$ cat config.mk
export PLATFORM = ihp-sg13g2
export DESIGN_NAME = trap_arbiter
export DESIGN_NICKNAME = d
export VERILOG_FILES = /design/src/rtl/trap_arbiter.sv
export SDC_FILE = /design/constraint.sdc
export NUM_CORES = 1
export LEC_CHECK = 0
export BUFFER_PORTS_ARGS = -buffer_cell sg13g2_buf_2
export CAP_MARGIN = 20
export CORE_UTILIZATION = 49
export CTS_BUF_LIST = sg13g2_buf_16
export CTS_CLUSTER_DIAMETER = 80
export DETAILED_ROUTE_END_ITERATION = 8
export PLACE_DENSITY = 0.82
export SETUP_SLACK_MARGIN = 0.05
export SYNTH_ARGS = -nofsm -noshare
export SYNTH_HDL_FRONTEND = slang
export SYNTH_SLANG_ARGS = --single-unit
$ cat constraint.sdc
create_clock -name clk -period 1.45 [get_ports clk]
set_input_delay 0.2175 -clock clk [delete_from_list [all_inputs] [get_ports clk]]
set_output_delay 0.2175 -clock clk [all_outputs]
set_load 0.1 [all_outputs]
$ cat src/rtl/trap_arbiter.sv
// Trap arbiter: picks between a commit-stage exception and an eligible interrupt, holds the trap
// toward the CSR unit until accepted, then flushes until the pipeline drains. Option: TRAP_ARBITER_LCOFI_EN.
module trap_arbiter #(
    parameter int unsigned XLEN = 32
) (
    input  logic            clk,
    input  logic            rst_n,
    input  logic            exc_valid,
    output logic            exc_ready,
    input  logic [4:0]      exc_code,
    input  logic [XLEN-1:0] exc_pc,
    input  logic [XLEN-1:0] exc_tval,
    input  logic [15:0]     mip,
    input  logic [15:0]     mie,
    input  logic            mstatus_mie,
    input  logic [1:0]      priv,
    input  logic            irq_boundary,
    input  logic [XLEN-1:0] irq_pc,
    output logic            trap_valid,
    input  logic            trap_ready,
    output logic [XLEN-1:0] trap_cause,
    output logic [XLEN-1:0] trap_epc,
    output logic [XLEN-1:0] trap_tval,
    output logic            flush,
    input  logic            pipe_empty
);

    typedef enum logic [1:0] {StIdle, StReq, StDrain} state_e;

    state_e          state_q, state_d;
    logic [XLEN-1:0] cause_q, cause_d;
    logic [XLEN-1:0] epc_q, epc_d;
    logic [XLEN-1:0] tval_q, tval_d;
    logic            trap_valid_q, trap_valid_d;
    logic            flush_q, flush_d;

    logic        irq_gie;
    logic [15:0] irq_elig;
    logic        irq_any;
    logic [4:0]  irq_code;

    assign irq_gie  = (priv != 2'd3) || mstatus_mie;
    assign irq_elig = irq_gie ? (mip & mie) : 16'h0000;

    // Only the standard M/S sources (and optionally COI) take part in arbitration.
    logic unused_irq;
`ifdef TRAP_ARBITER_LCOFI_EN
    assign unused_irq = ^{irq_elig[15:14], irq_elig[12], irq_elig[10], irq_elig[8],
                          irq_elig[6], irq_elig[4], irq_elig[2], irq_elig[0]};
`else
    assign unused_irq = ^{irq_elig[15:12], irq_elig[10], irq_elig[8],
                          irq_elig[6], irq_elig[4], irq_elig[2], irq_elig[0]};
`endif

    always_comb begin
        irq_any  = 1'b1;
        irq_code = 5'd0;
        if (irq_elig[11]) begin
            irq_code = 5'd11;
        end else if (irq_elig[3]) begin
            irq_code = 5'd3;
        end else if (irq_elig[7]) begin
            irq_code = 5'd7;
        end else if (irq_elig[9]) begin
            irq_code = 5'd9;
        end else if (irq_elig[1]) begin
            irq_code = 5'd1;
        end else if (irq_elig[5]) begin
            irq_code = 5'd5;
`ifdef TRAP_ARBITER_LCOFI_EN
        end else if (irq_elig[13]) begin
            irq_code = 5'd13;
`endif
        end else begin
            irq_any = 1'b0;
        end
    end

    always_comb begin
        state_d = state_q;
        cause_d = cause_q;
        epc_d   = epc_q;
        tval_d  = tval_q;
        unique case (state_q)
            StIdle: begin
                // Exceptions win; a coincident interrupt is re-evaluated back in idle.
                if (exc_valid) begin
                    cause_d = {{(XLEN-5){1'b0}}, exc_code};
                    epc_d   = exc_pc;
                    tval_d  = exc_tval;
                    state_d = StReq;
                end else if (irq_boundary && irq_any) begin
                    cause_d = {1'b1, {(XLEN-6){1'b0}}, irq_code};
                    epc_d   = irq_pc;
                    tval_d  = '0;
                    state_d = StReq;
                end
            end
            StReq: begin
                if (trap_ready) state_d = StDrain;
            end
            StDrain: begin
                if (pipe_empty) state_d = StIdle;
            end
            default: state_d = StIdle;
        endcase
        trap_valid_d = (state_d == StReq);
        flush_d      = (state_d == StDrain);
    end

    always_ff @(posedge clk) begin
        if (!rst_n) begin
            state_q      <= StIdle;
            cause_q      <= '0;
            epc_q        <= '0;
            tval_q       <= '0;
            trap_valid_q <= 1'b0;
            flush_q      <= 1'b0;
        end else begin
            state_q      <= state_d;
            cause_q      <= cause_d;
            epc_q        <= epc_d;
            tval_q       <= tval_d;
            trap_valid_q <= trap_valid_d;
            flush_q      <= flush_d;
        end
    end

    assign exc_ready  = (state_q == StIdle);
    assign trap_valid = trap_valid_q;
    assign flush      = flush_q;
    assign trap_cause = cause_q;
    assign trap_epc   = epc_q;
    assign trap_tval  = tval_q;

endmodule

[Word level (Yosys, flattened, before mapping)]
Index checks and enable logic that the tools add are counted.
Word-level totals
  word-level logic and storage cells: 41
  bits in registers: 100
  input port bits: 142
Cells by class
  equality and inequality tests: 5
  mux-type cells: 24
  bitwise operators: 1
  reductions and logical operators: 5
Operators by type and width (count)
  two-way mux 32 bit: 6
  two-way mux 4 bit: 4
  bitwise AND 12 bit: 1
  two-way mux 12 bit: 1
  two-way mux 2 bit: 4
  two-way mux 1 bit: 6
  two-way mux 3 bit: 2
  case mux 2 bit (3 select lines): 1
  == test 2 x 1 -> 1 bit, second input constant: 2
  == test 2 bit, second input constant: 2
  zero test 2 bit: 1
  != test 2 bit, second input constant: 1
  AND reduction 2 bit: 1
  nonzero test 2 bit: 1
  logical AND 1 bit: 1
  logical OR 1 bit: 1

[Longest topological paths before layout]
Gate-level depths: netlist of run 1.
  depth after elaboration: 14
  gate-level depth with buffers: 8

[Worst setup path before layout of run 1]
Ideal clock, no wire load.
  path type: reg2reg
  from: register state_q[1]
  to: register epc_q[0], in the netlist trap_epc[0]
  data arrival time: 1.261 ns
  clock period less this slack: 1.387 ns
  stages on the path, launching flop included: 8
  setup slack: 0.063 ns
  data required time: 1.324 ns
  path through: dfrbpq_1 > or2_1 > buf_2 > inv_2 > buf_4 > buf_2 > a22oi_1 > a21oi_1
Between the ends
  longest elaborated chain between the ends: 2
RTL lines
  start: declaration: RTL line 30  | state_e state_q, state_d;
  start signal: assignment: RTL line 113  | state_q <= StIdle;
  start signal: assignment: RTL line 120  | state_q <= state_d;
  zero test 2 bit
  via exc_ready: RTL line 9  | output logic exc_ready,
  AND reduction 2 bit (no line)
  end signal: assignment: RTL line 122  | epc_q <= epc_d;
  end: declaration: RTL line 32  | logic [XLEN-1:0] epc_q, epc_d;
The timed path passes the listed nets, and every way through them passes these cells.
A chain may end at the register's enable or synchronous reset.

[Worst setup path in the final report of run 1]
  from: register state_q[0]
  to: register tval_q[15], in the netlist trap_tval[15]
Between the ends
  longest elaborated chain between the ends: 2
RTL lines
  zero test 2 bit: RTL line 84  | unique case (state_q)
  AND reduction 2 bit (no line)
  end signal: assignment: RTL line 123  | tval_q <= tval_d;
  end: declaration: RTL line 33  | logic [XLEN-1:0] tval_q, tval_d;
No other way between the ends.

==> results of run 1 <==
==> per-stage QoR <==
stage          TNS (ps)  area [sq um]
5_1_grt               0         11900
3_3_place_gp          0         11000
2_1_floorplan         0          9240
3_5_place_dp       -144         11000
6_report              0         11900
4_1_cts               0         11900
==> cell families after synthesis <==
group,after synthesis,synth area share (%)
other cells,2,0.170
simple gates,106,14.0
compound gates,177,22.6
buf+inv,160,14.6
flops,72,41.3
mux,34,7.23
==> Yosys cell counts (2+ instances only) <==
library cell   n
inv_1         73
dfrbpq_1      72
a21oi_1       70
a21o_1        65
buf_1         40
a22oi_1       36
mux2_1        34
nand4_1       34
and4_1        32
buf_2         30
and2_1        23
buf_4          9
buf_8          6
a221oi_1       5
nor2b_1        3
inv_2          2
nand2_1        2
nand3_1        2
nor2_1         2
nor3_1         2
or2_1          2
==> worst paths after layout <==
path            startpoint       endpoint  cells past startpoint
min            exc_tval[1]   trap_tval[1]                      3
max reg2reg     state_q[0]  trap_tval[15]                      8
min reg2reg  trap_cause[2]  trap_cause[2]                      2
max             state_q[0]  trap_tval[15]                      8
==> power by group <==
group | switching [W] | total, W | internal, W
Combinational | 0.00122 | 0.00172 | 0.000498
Clock | 0.000691 | 0.00240 | 0.00170
Sequential | 0.0000635 | 0.00298 | 0.00292
Total | 0.00197 | 0.00709 | 0.00512
==> cells in the final DEF, fill, tap and decap left out <==
cell type  count
a21o_1        65
a21oi_1       70
a221oi_1       5
a22oi_1       36
and2_1        23
and3_1         1
and4_1        32
buf_1         90
buf_16        17
buf_2        206
buf_4          4
buf_8          4
dfrbpq_1      72
inv_1         81
inv_2          2
mux2_1        34
nand2_1        2
nand2_2        1
nand2b_1       1
nand3_1        2
nand3b_1       1
nand4_1       34
nor2_1         2
nor2b_1        3
nor3_1         2
o21ai_1        1
or2_1          1
or2_2          1
tiehi         72
tielo         26
==> worst max-delay path: stages (launching register included) <==
cell      delay, ps
dfrbpq_1        200
or2_2           180
inv_2           100
buf_8           110
buf_2           110
buf_8            80
buf_1           130
nand4_1         160
a21oi_1         100
==> sequential cells by signal, summed over array words and instances, names as in the netlist <==
signal	flops
trap_tval	32
state_q	2
trap_cause	6
trap_epc	32
==> routing by layer <==
metal | up-vias | track usage, %
Metal1 | 2563 | -
Metal2 | 2180 | 27.5
Metal3 | 123 | 15.2
Metal4 | 0 | 0.0818
Metal5 | - | 0
==> cell type report <==
cell class                      count  share of cell area, %
Sequential cell                    72                   29.7
Tie cell                           98                   5.98
Clock buffer                       17                   6.48
Clock inverter                      8                  0.366
Timing Repair Buffer              304                   22.5
Inverter                           75                   3.46
Multi-Input combinational cell    317                   31.6
==> what timing repair did <==
action | CTS | global route
hold endpoints to repair | 0 | 0
setup buffers | 0 | 2
gates cloned | 0 | 0
endpoints found under the setup margin | 1 | 14
resized for setup | 1 | 5
==> metrics.md, run 1 <==
| Metric | Value |
|---|---|
| Status | finished with violations |
| Failing checks | fanout limit |
| Grt ovf | 0 |
| Post-route DRC | 0 |
| Max Cap Violations | 0 |
| Slew @ Worst Pin | roughly 230 ps |
| PnR worst setup slack | 158 ps |
| Largest net degree at the start of global routing | 17 |
| Initial Util | 50.5% |
| Routed Metal3 length | ~9300 um |
| Seq. cell area | ~3500 sq um |
| Placer congestion estimate | 0.583 |
| DRT Metal2 WL | 11700 um |
| Top-area cell type share of the netlist area | between 40% and 50% |
| Maximum vdd ir drop | between 10 and 15 mV |
| Mean Syn Cell Area | ~15 sq um |
| Max-fanout violation count | 1 |
| Antenna viol nets, final | 0 |
| Endpoints failing hold | 0 |
| Vias per cell | approximately 5.5 |
| Total Power | between 0.007 and 0.008 W |
| Hold_buf cts | 0 |
| P&R area growth vs syn | 39.3% |
| RSZ-0062 raised after global routing | yes |
| Worst hold slack | 194 ps |
| Port Buffer Count | 194 |
| Die area | around 28000 sq um |
| DR top layer | Metal4 |
| Reg-to-reg slack, setup | about 160 ps |
| ANT cells | 0 |
| Clock transition at path regs | about 20 ps |
| Area contributors post-synth | dfrbpq_1 41%, a21o_1 9.7%, a21oi_1 7.4%, mux2_1 7.2%, and4_1 5.4% |
| Rows | 34 |
| Via count of the routed design | between 4000 and 5000 |
| Core Area | between 15000 and 20000 sq um |
| IO Pins | ~240 |
| Well tap count | 0 |
| HPWL after DPL | between 15000 and 20000 um |
| Worst EP arrival | ~1400 ps |
| Synth cell types | 28 |
| Synth warnings | 1 |
| Mapped Cells | 551 |
| Fmax | between 700 and 800 MHz |
| Setup violators final | 0 |
| Multi-input combinational cell area | around 3800 sq um |
| CP Capture Type | register |
| Max_slew headroom | 90.9% |
| WL Metal4 | between 600 and 700 um |
| Final net count | around 1000 |
| First-pass GRT wire length | approximately 33000 um |
| Finished Core Util | between 70% and 80% |
| H-tree depth | 4 |
| CP Max Fanout | 8 |
| Initial antenna violation count | 0 |
| Insertion delay of the later-clocked pin in the worst-skew pair | roughly 210 ps |
| Slew Limit Fails | 0 |
| Die width | about 170 um |
| Routed Wire Length | about 22000 um |
| Filler cells | between 800 and 900 |
| Clock Skews | 7.08 ps |
| Seq cells post-synth | 72 |
| DP Cell Count | roughly 860 |
| Gr usage total | 10.3% |
| Worst setup SP type | register |
| Layout Cells excl Fill | between 800 and 900 |
| Crit path kind | register to register |
| Most used DFF post-synth | dfrbpq_1 |
| Vias in the first global route | 4959 |
| Fin crit share | roughly 89% |
| Period minus WS final | ~1300 ps |
| Synthesized area | about 8500 sq um |
| Share of cells above drive strength 1 | a little over a quarter |
| DIE HEIGHT | 167 um |
| Clock buffer depth | 2 |
| Pre-CTS WS | -28.4 ps |
| HP Class | primary input to register |
| Number of detailed-route iterations in the first pass | 4 |
| Pwr per Cell Area | ~600 nW/um^2 |
| WL/cell | 24.3 um |
| 1st-iter DRT viols | ~330 |
| Area leader, netlist | dfrbpq_1 |
| Sequential element share of the synthesized area | slightly above 40% |
| CTS buffer count | 17 |
| Root Buffer | buf_16 |
| CTS tree | done |
| Lkg Pwr | 395 nW |
| Clk sink count | 72 |
| Required @ worst endpoint | roughly 1500 ps |
Power figures use the tool's default switching activity.
==> inputs of run 2 (changes only) <==
Settings changed: BUFFER_PORTS_ARGS -buffer_cell sg13g2_buf_2 to not set, CORE_ASPECT_RATIO set to 0.9, CORE_UTILIZATION 49 to 60, DONT_BUFFER_PORTS set to 1, PLACE_DENSITY 0.82 to 0.78.
==> metrics.md, run 2 (same netlist as run 1, synthesis figures left out) <==
| Metric | Value |
|---|---|
| Final net count | 871 (-15%) |
| Status | finished with violations |
| RSZ-0062 raised after global routing | no |
| Commonest non-fill, non-tap cell in the layout | buf_1 |
| PnR worst setup slack | 171 ps (+13.7 ps) |
| Initial Util | 62.2% (+12 points) |
| Reg2reg end | trap_tval[26] |
| Insertion delay of the later-clocked pin in the worst-skew pair | 210 ps (about the same) |
| Core Area | 13700 sq um (-19%) |
| IO Pins | 241 (unchanged) |
| Vias in the first global route | 4361 (-12%) |
| Antenna viol nets, final | 0 (unchanged) |
| Die area | 23800 sq um (-15%) |
| ANT cells | 0 (unchanged) |
| Port Buffer Count | 0 (-100%) |
| HPWL after DPL | 16300 um (-10%) |
| DIE HEIGHT | 148 um (-11%) |
| Well tap count | 0 (unchanged) |
| Period minus WS final | 1280 ps (-13.7 ps) |
| Filler cells | 616 (-25%) |
| Placer congestion estimate | 0.579 (-0.79%) |
| Endpoints failing hold | 0 (unchanged) |
| First-pass GRT wire length | 30500 um (-8.0%) |
| Clock transition at path regs | 20 ps (about the same) |
| Gr usage total | 11.3% (+0.98 points) |
| Max_slew headroom | 81.5% (-9.4 points) |
| Clk sink count | 72 (unchanged) |
| Seq. cell area | 3530 sq um (unchanged) |
| Die width | 161 um (-3.7%) |
| Crit path kind | register to register |
| Max-fanout violation count | 1 (unchanged) |
| Setup violators final | 0 (unchanged) |
| Routed Wire Length | 20400 um (-5.9%) |
| Lkg Pwr | 275 nW (-30%) |
| Grt ovf | 0 (unchanged) |
| Reg-to-reg slack, setup | 170 ps (about the same) |
| Pwr per Cell Area | 663 nW/um^2 (+11%) |
| Required @ worst endpoint | 1530 ps (about the same) |
| Max Cap Violations | 0 (unchanged) |
| Root Buffer | buf_16 |
| Hold_buf cts | 0 (unchanged) |
| Largest net degree at the start of global routing | 93 (+76) |
| Slew @ Worst Pin | 463 ps (+235 ps) |
| Post-route DRC | 0 (unchanged) |
| 1st-iter DRT viols | 234 (-30%) |
| CTS buffer count | 17 (unchanged) |
| Share of cells above drive strength 1 | 4.49% (-22 points) |
| CP Max Fanout | 8 (unchanged) |
| Fin crit share | 88.2% (-0.95 points) |
| Initial antenna violation count | 0 (unchanged) |
| Failing checks | fanout limit |
| Vias per cell | 5.90 (+8.1%) |
| Via count of the routed design | 4339 (-11%) |
| Critical Path Start | state_q[0] |
| Slew Limit Fails | 0 (unchanged) |
| Commonest non-fill, non-tap cells in the layout | 135 x buf_1, 81 x inv_1, 72 x dfrbpq_1, 72 x tiehi, 70 x a21oi_1 |
| Worst EP arrival | 1360 ps (about the same) |
| Rows | 29 (-15%) |
| Number of detailed-route iterations in the first pass | 4 (unchanged) |
| Final setup TNS | 0 ps (unchanged) |
| HP Class | primary input to register |
| Clock Skews | 9.50 ps (+2.43 ps) |
| Pre-CTS WS | 66.2 ps (+94.6 ps) |
| WL/cell | 27.7 um (+14%) |
| CTS tree | done |
| CP Capture Type | register |
| H-tree depth | 4 (unchanged) |
| P&R area growth vs syn | 21.1% |
| Multi-input combinational cell area | 3750 sq um (about the same) |
| Crit path capture | trap_tval[26] |
| Worst setup SP type | register |
| Worst flop-to-flop path startpoint | state_q[0] |
| Hold path startpoint | exc_tval[13] |
| Fmax | 782 MHz (+1.1%) |
| Maximum vdd ir drop | 16.5 mV (+50%) |
| Register-to-Register Path Depth | 7 (-1) |
| Clock buffer depth | 2 (unchanged) |
## run 2: cell count changes in the layout (fill, tap and decap cells not counted)
cell | previous run | this run
buf_2 | 206 | 10
buf_1 | 90 | 135
buf_8 | 4 | 1
buf_4 | 4 | 2
or2_1 | 1 | 2
or2_2 | 1 | 0
## run 2: worst min path at each step
stage | end | slack, ps | cells after the start
2_1_floorplan | trap_cause[0] | 330 | 2
3_3_place_gp | trap_cause[0] | 290 | 2
3_5_place_dp | trap_cause[0] | 310 | 2
4_1_cts | trap_tval[12] | 110 | 2
5_1_grt | trap_tval[5] | 110 | 2
6_report | trap_tval[13] | 130 | 2
## run 2: layer usage
metal	wire length (um)	vias to the layer above	track usage [%]
Metal3	8810	141	16.7
Metal5	0	-	0
Metal1	-	2234	-
Metal2	10700	1964	30.1
Metal4	892	0	0.136
## run 2: worst max-delay path, stage by stage (launching register included)
cell      delay (ps)
dfrbpq_1         170
or2_1            160
a221oi_1         110
buf_2            130
buf_1            150
buf_1            210
a21o_1           150
a21oi_1           60
## run 2: per-stage QoR
stage	util (%)	hold slack [ps]	instances	instance area [sq um]	total power, W
finish	75.3	127	735	10300	0.00686
global route	75.3	113	735	10300	0.00706
detailed placement	69.3	310	709	9510	0.00446
CTS	75.2	105	734	10300	0.00687
floorplan	-	333	647	9240	0.00429
global placement	69.3	288	709	9510	0.00443
## run 2: what timing repair did
action / 4_1_cts / 5_1_grt
endpoints found under the setup margin: 0 / 30
resized for setup: 0 / 1
setup buffers: 0 / 1
## run 2: cell type report
class	instances	share of cell area [%]
Tie cell	98	6.88
Clock buffer	17	7.46
Clock inverter	8	0.421
Multi-Input combinational cell	317	36.3
Timing Repair Buffer	148	10.9
Inverter	75	3.98
Sequential cell	72	34.1
## run 2: report_power, final
part / internal (W) / switching, W
sequential: 0.00292 / 0.0000616
combinational: 0.000342 / 0.00114
clock: 0.00171 / 0.000694
total: 0.00496 / 0.00190
==> inputs of run 3 (changes only) <==
Settings changed: CAP_MARGIN 20 to not set, CORE_UTILIZATION 60 to 55, PLACE_DENSITY 0.78 to 0.73, SKIP_CTS_REPAIR_TIMING set to 1.
==> metrics.md, run 3 (same netlist as run 1, synthesis figures left out) <==
| Metric | Value |
|---|---|
| Status | finished with violations |
| Failing checks | fanout limit |
| Filler cells | 735 (+19%) |
| Setup violators final | 0 (unchanged) |
| CP Max Fanout | 8 (unchanged) |
| DP Cell Count | 710 (+0.14%) |
| DIE HEIGHT | 153 um (+3.4%) |
| Clock buffer depth | 2 (unchanged) |
| Seq. cell area | 3530 sq um (unchanged) |
| Vias in the first global route | 4321 (-0.92%) |
| Endpoints failing hold | 0 (unchanged) |
| Layout Cells excl Fill | 735 (unchanged) |
| Max stage delay on crit path | 200 ps (about the same) |
| 1st-iter DRT viols | 262 (+12%) |
| Crit path kind | register to register |
| Register-to-Register Path Depth | 6 (-1) |
| Gr usage total | 10.6% (-0.69 points) |
| Placed cell area | 9540 sq um (+0.25%) |
| Final setup TNS | 0 ps (unchanged) |
| HPWL after DPL | 16400 um (+0.49%) |
| Clock transition at path regs | 20 ps (about the same) |
| Slew Limit Fails | 0 (unchanged) |
| Routed Wire Length | 20200 um (-0.71%) |
| Initial Util | 57.5% (-4.7 points) |
| Fin crit share | 86.1% (-2.1 points) |
| Grt ovf | 0 (unchanged) |
| Placer congestion estimate | 0.613 (+5.9%) |
| Commonest non-fill, non-tap cells in the layout | 139 x buf_1, 81 x inv_1, 72 x dfrbpq_1, 72 x tiehi, 70 x a21oi_1 |
| Port Buffer Count | 0 (unchanged) |
| Final net count | 871 (unchanged) |
| Antenna viol nets, final | 0 (unchanged) |
| P&R area growth vs syn | 21.3% |
| Multi-input combinational cell area | 3750 sq um (unchanged) |
| Share of cells above drive strength 1 | 3.95% (-0.54 points) |
| Max_slew headroom | 81.3% (-0.23 points) |
| Max Cap Violations | 0 (unchanged) |
| Insertion delay of the later-clocked pin in the worst-skew pair | 210 ps (about the same) |
| Number of detailed-route iterations in the first pass | 4 (unchanged) |
| CTS buffer count | 17 (unchanged) |
| Well tap count | 0 (unchanged) |
| Lkg Pwr | 338 nW (+23%) |
| Post-route DRC | 0 (unchanged) |
| Commonest non-fill, non-tap cell in the layout | buf_1 |
| H-tree depth | 4 (unchanged) |
| Worst EP arrival | 1330 ps (-30 ps) |
| Max-fanout violation count | 1 (unchanged) |
| Die area | 25500 sq um (+7.0%) |
| Hold Crit Depth | 2 (unchanged) |
| Fmax | 801 MHz (+2.5%) |
| Critical Path Start | state_q[0] |
| Core Area | 14900 sq um (+8.2%) |
| Rows | 30 (+3.4%) |
| HP Class | primary input to register |
| Period minus WS final | 1250 ps (-30.6 ps) |
| Clock Skews | 7.31 ps (-2.19 ps) |
| WL/cell | 27.5 um (-0.71%) |
| First-pass GRT wire length | 30600 um (+0.40%) |
| Slew @ Worst Pin | 469 ps (+5.71 ps) |
| RSZ-0062 raised after global routing | no |
| Hold path startpoint | exc_code[0] |
| Pwr per Cell Area | 660 nW/um^2 (-0.47%) |
| Clk sink count | 72 (unchanged) |
| Maximum vdd ir drop | 8.02 mV (-51%) |
| Worst setup SP type | register |
| Required @ worst endpoint | 1530 ps (about the same) |
| ANT cells | 0 (unchanged) |
| Post-route cell area | 10400 sq um (+0.16%) |
| Root Buffer | buf_16 |
| Die width | 166 um (+3.5%) |
| Slowest cell on crit path | buf_2 |
| CP Cell Sequence | or2_1 > a221oi_1 > buf_2 > buf_1 > a21o_1 > a21oi_1 |
| Largest net degree at the start of global routing | 93 (unchanged) |
| CP Capture Type | register |
| CTS tree | done |
| Worst flop-to-flop path startpoint | state_q[0] |
| Via count of the routed design | 4309 (-0.69%) |
| Finished Core Util | 69.7% (-5.6 points) |
| Vias per cell | 5.86 (-0.69%) |
| Initial antenna violation count | 0 (unchanged) |
| IO Pins | 241 (unchanged) |
[run 3: cell types whose count changed in the layout (fill, tap and decap cells not counted)]
cell   previous run  this run
buf_4             2         1
buf_1           135       139
buf_8             1         3
buf_2            10         5
[run 3: path summary, 6_finish.rpt]
check / to / slack (ps)
setup / recovery: trap_tval[26] / 200
hold / removal: trap_cause[0] / 130
hold reg to reg: trap_cause[0] / 300
setup reg to reg: trap_tval[26] / 200
[run 3: layout make-up]
| class | instances | share of cell area [%] |
|---|---|---|
| repair buffers | 148 | 11.0 |
| inverters | 75 | 3.98 |
| flip-flops and latches | 72 | 34.1 |
| clock inverters | 8 | 0.421 |
| multi-input cells | 317 | 36.2 |
| tie cells | 98 | 6.87 |
| clock buffers | 17 | 7.45 |
[run 3: worst max-delay path: cells and delay by family, from the launching register on]
family / cells / cell delay, ps
buf+inv: 2 / 400
simple gates: 1 / 170
compound gates: 3 / 390
flops: 1 / 170
[run 3: power breakdown]
part           switching [W]  internal (W)
clock network       0.000676       0.00170
registers          0.0000597       0.00292
logic                0.00113      0.000350
total                0.00187       0.00497
[run 3: metal layers]
metal	global-route usage (%)	vias up	routed length, um
Metal3	16.4	130	8930
Metal1	-	2237	-
Metal5	0	-	20
Metal4	0	2	725
Metal2	27.4	1940	10600
[run 3: per-stage QoR]
stage / power, W / worst slack [ps] / hold WS, ps
finish: 0.00684 / 202 / 125
global placement: 0.00444 / 121 / 284
detailed placement: 0.00447 / 112 / 299
global route: 0.00706 / 106 / 106
floorplan: 0.00429 / 62.8 / 333
CTS: 0.00687 / 138 / 108
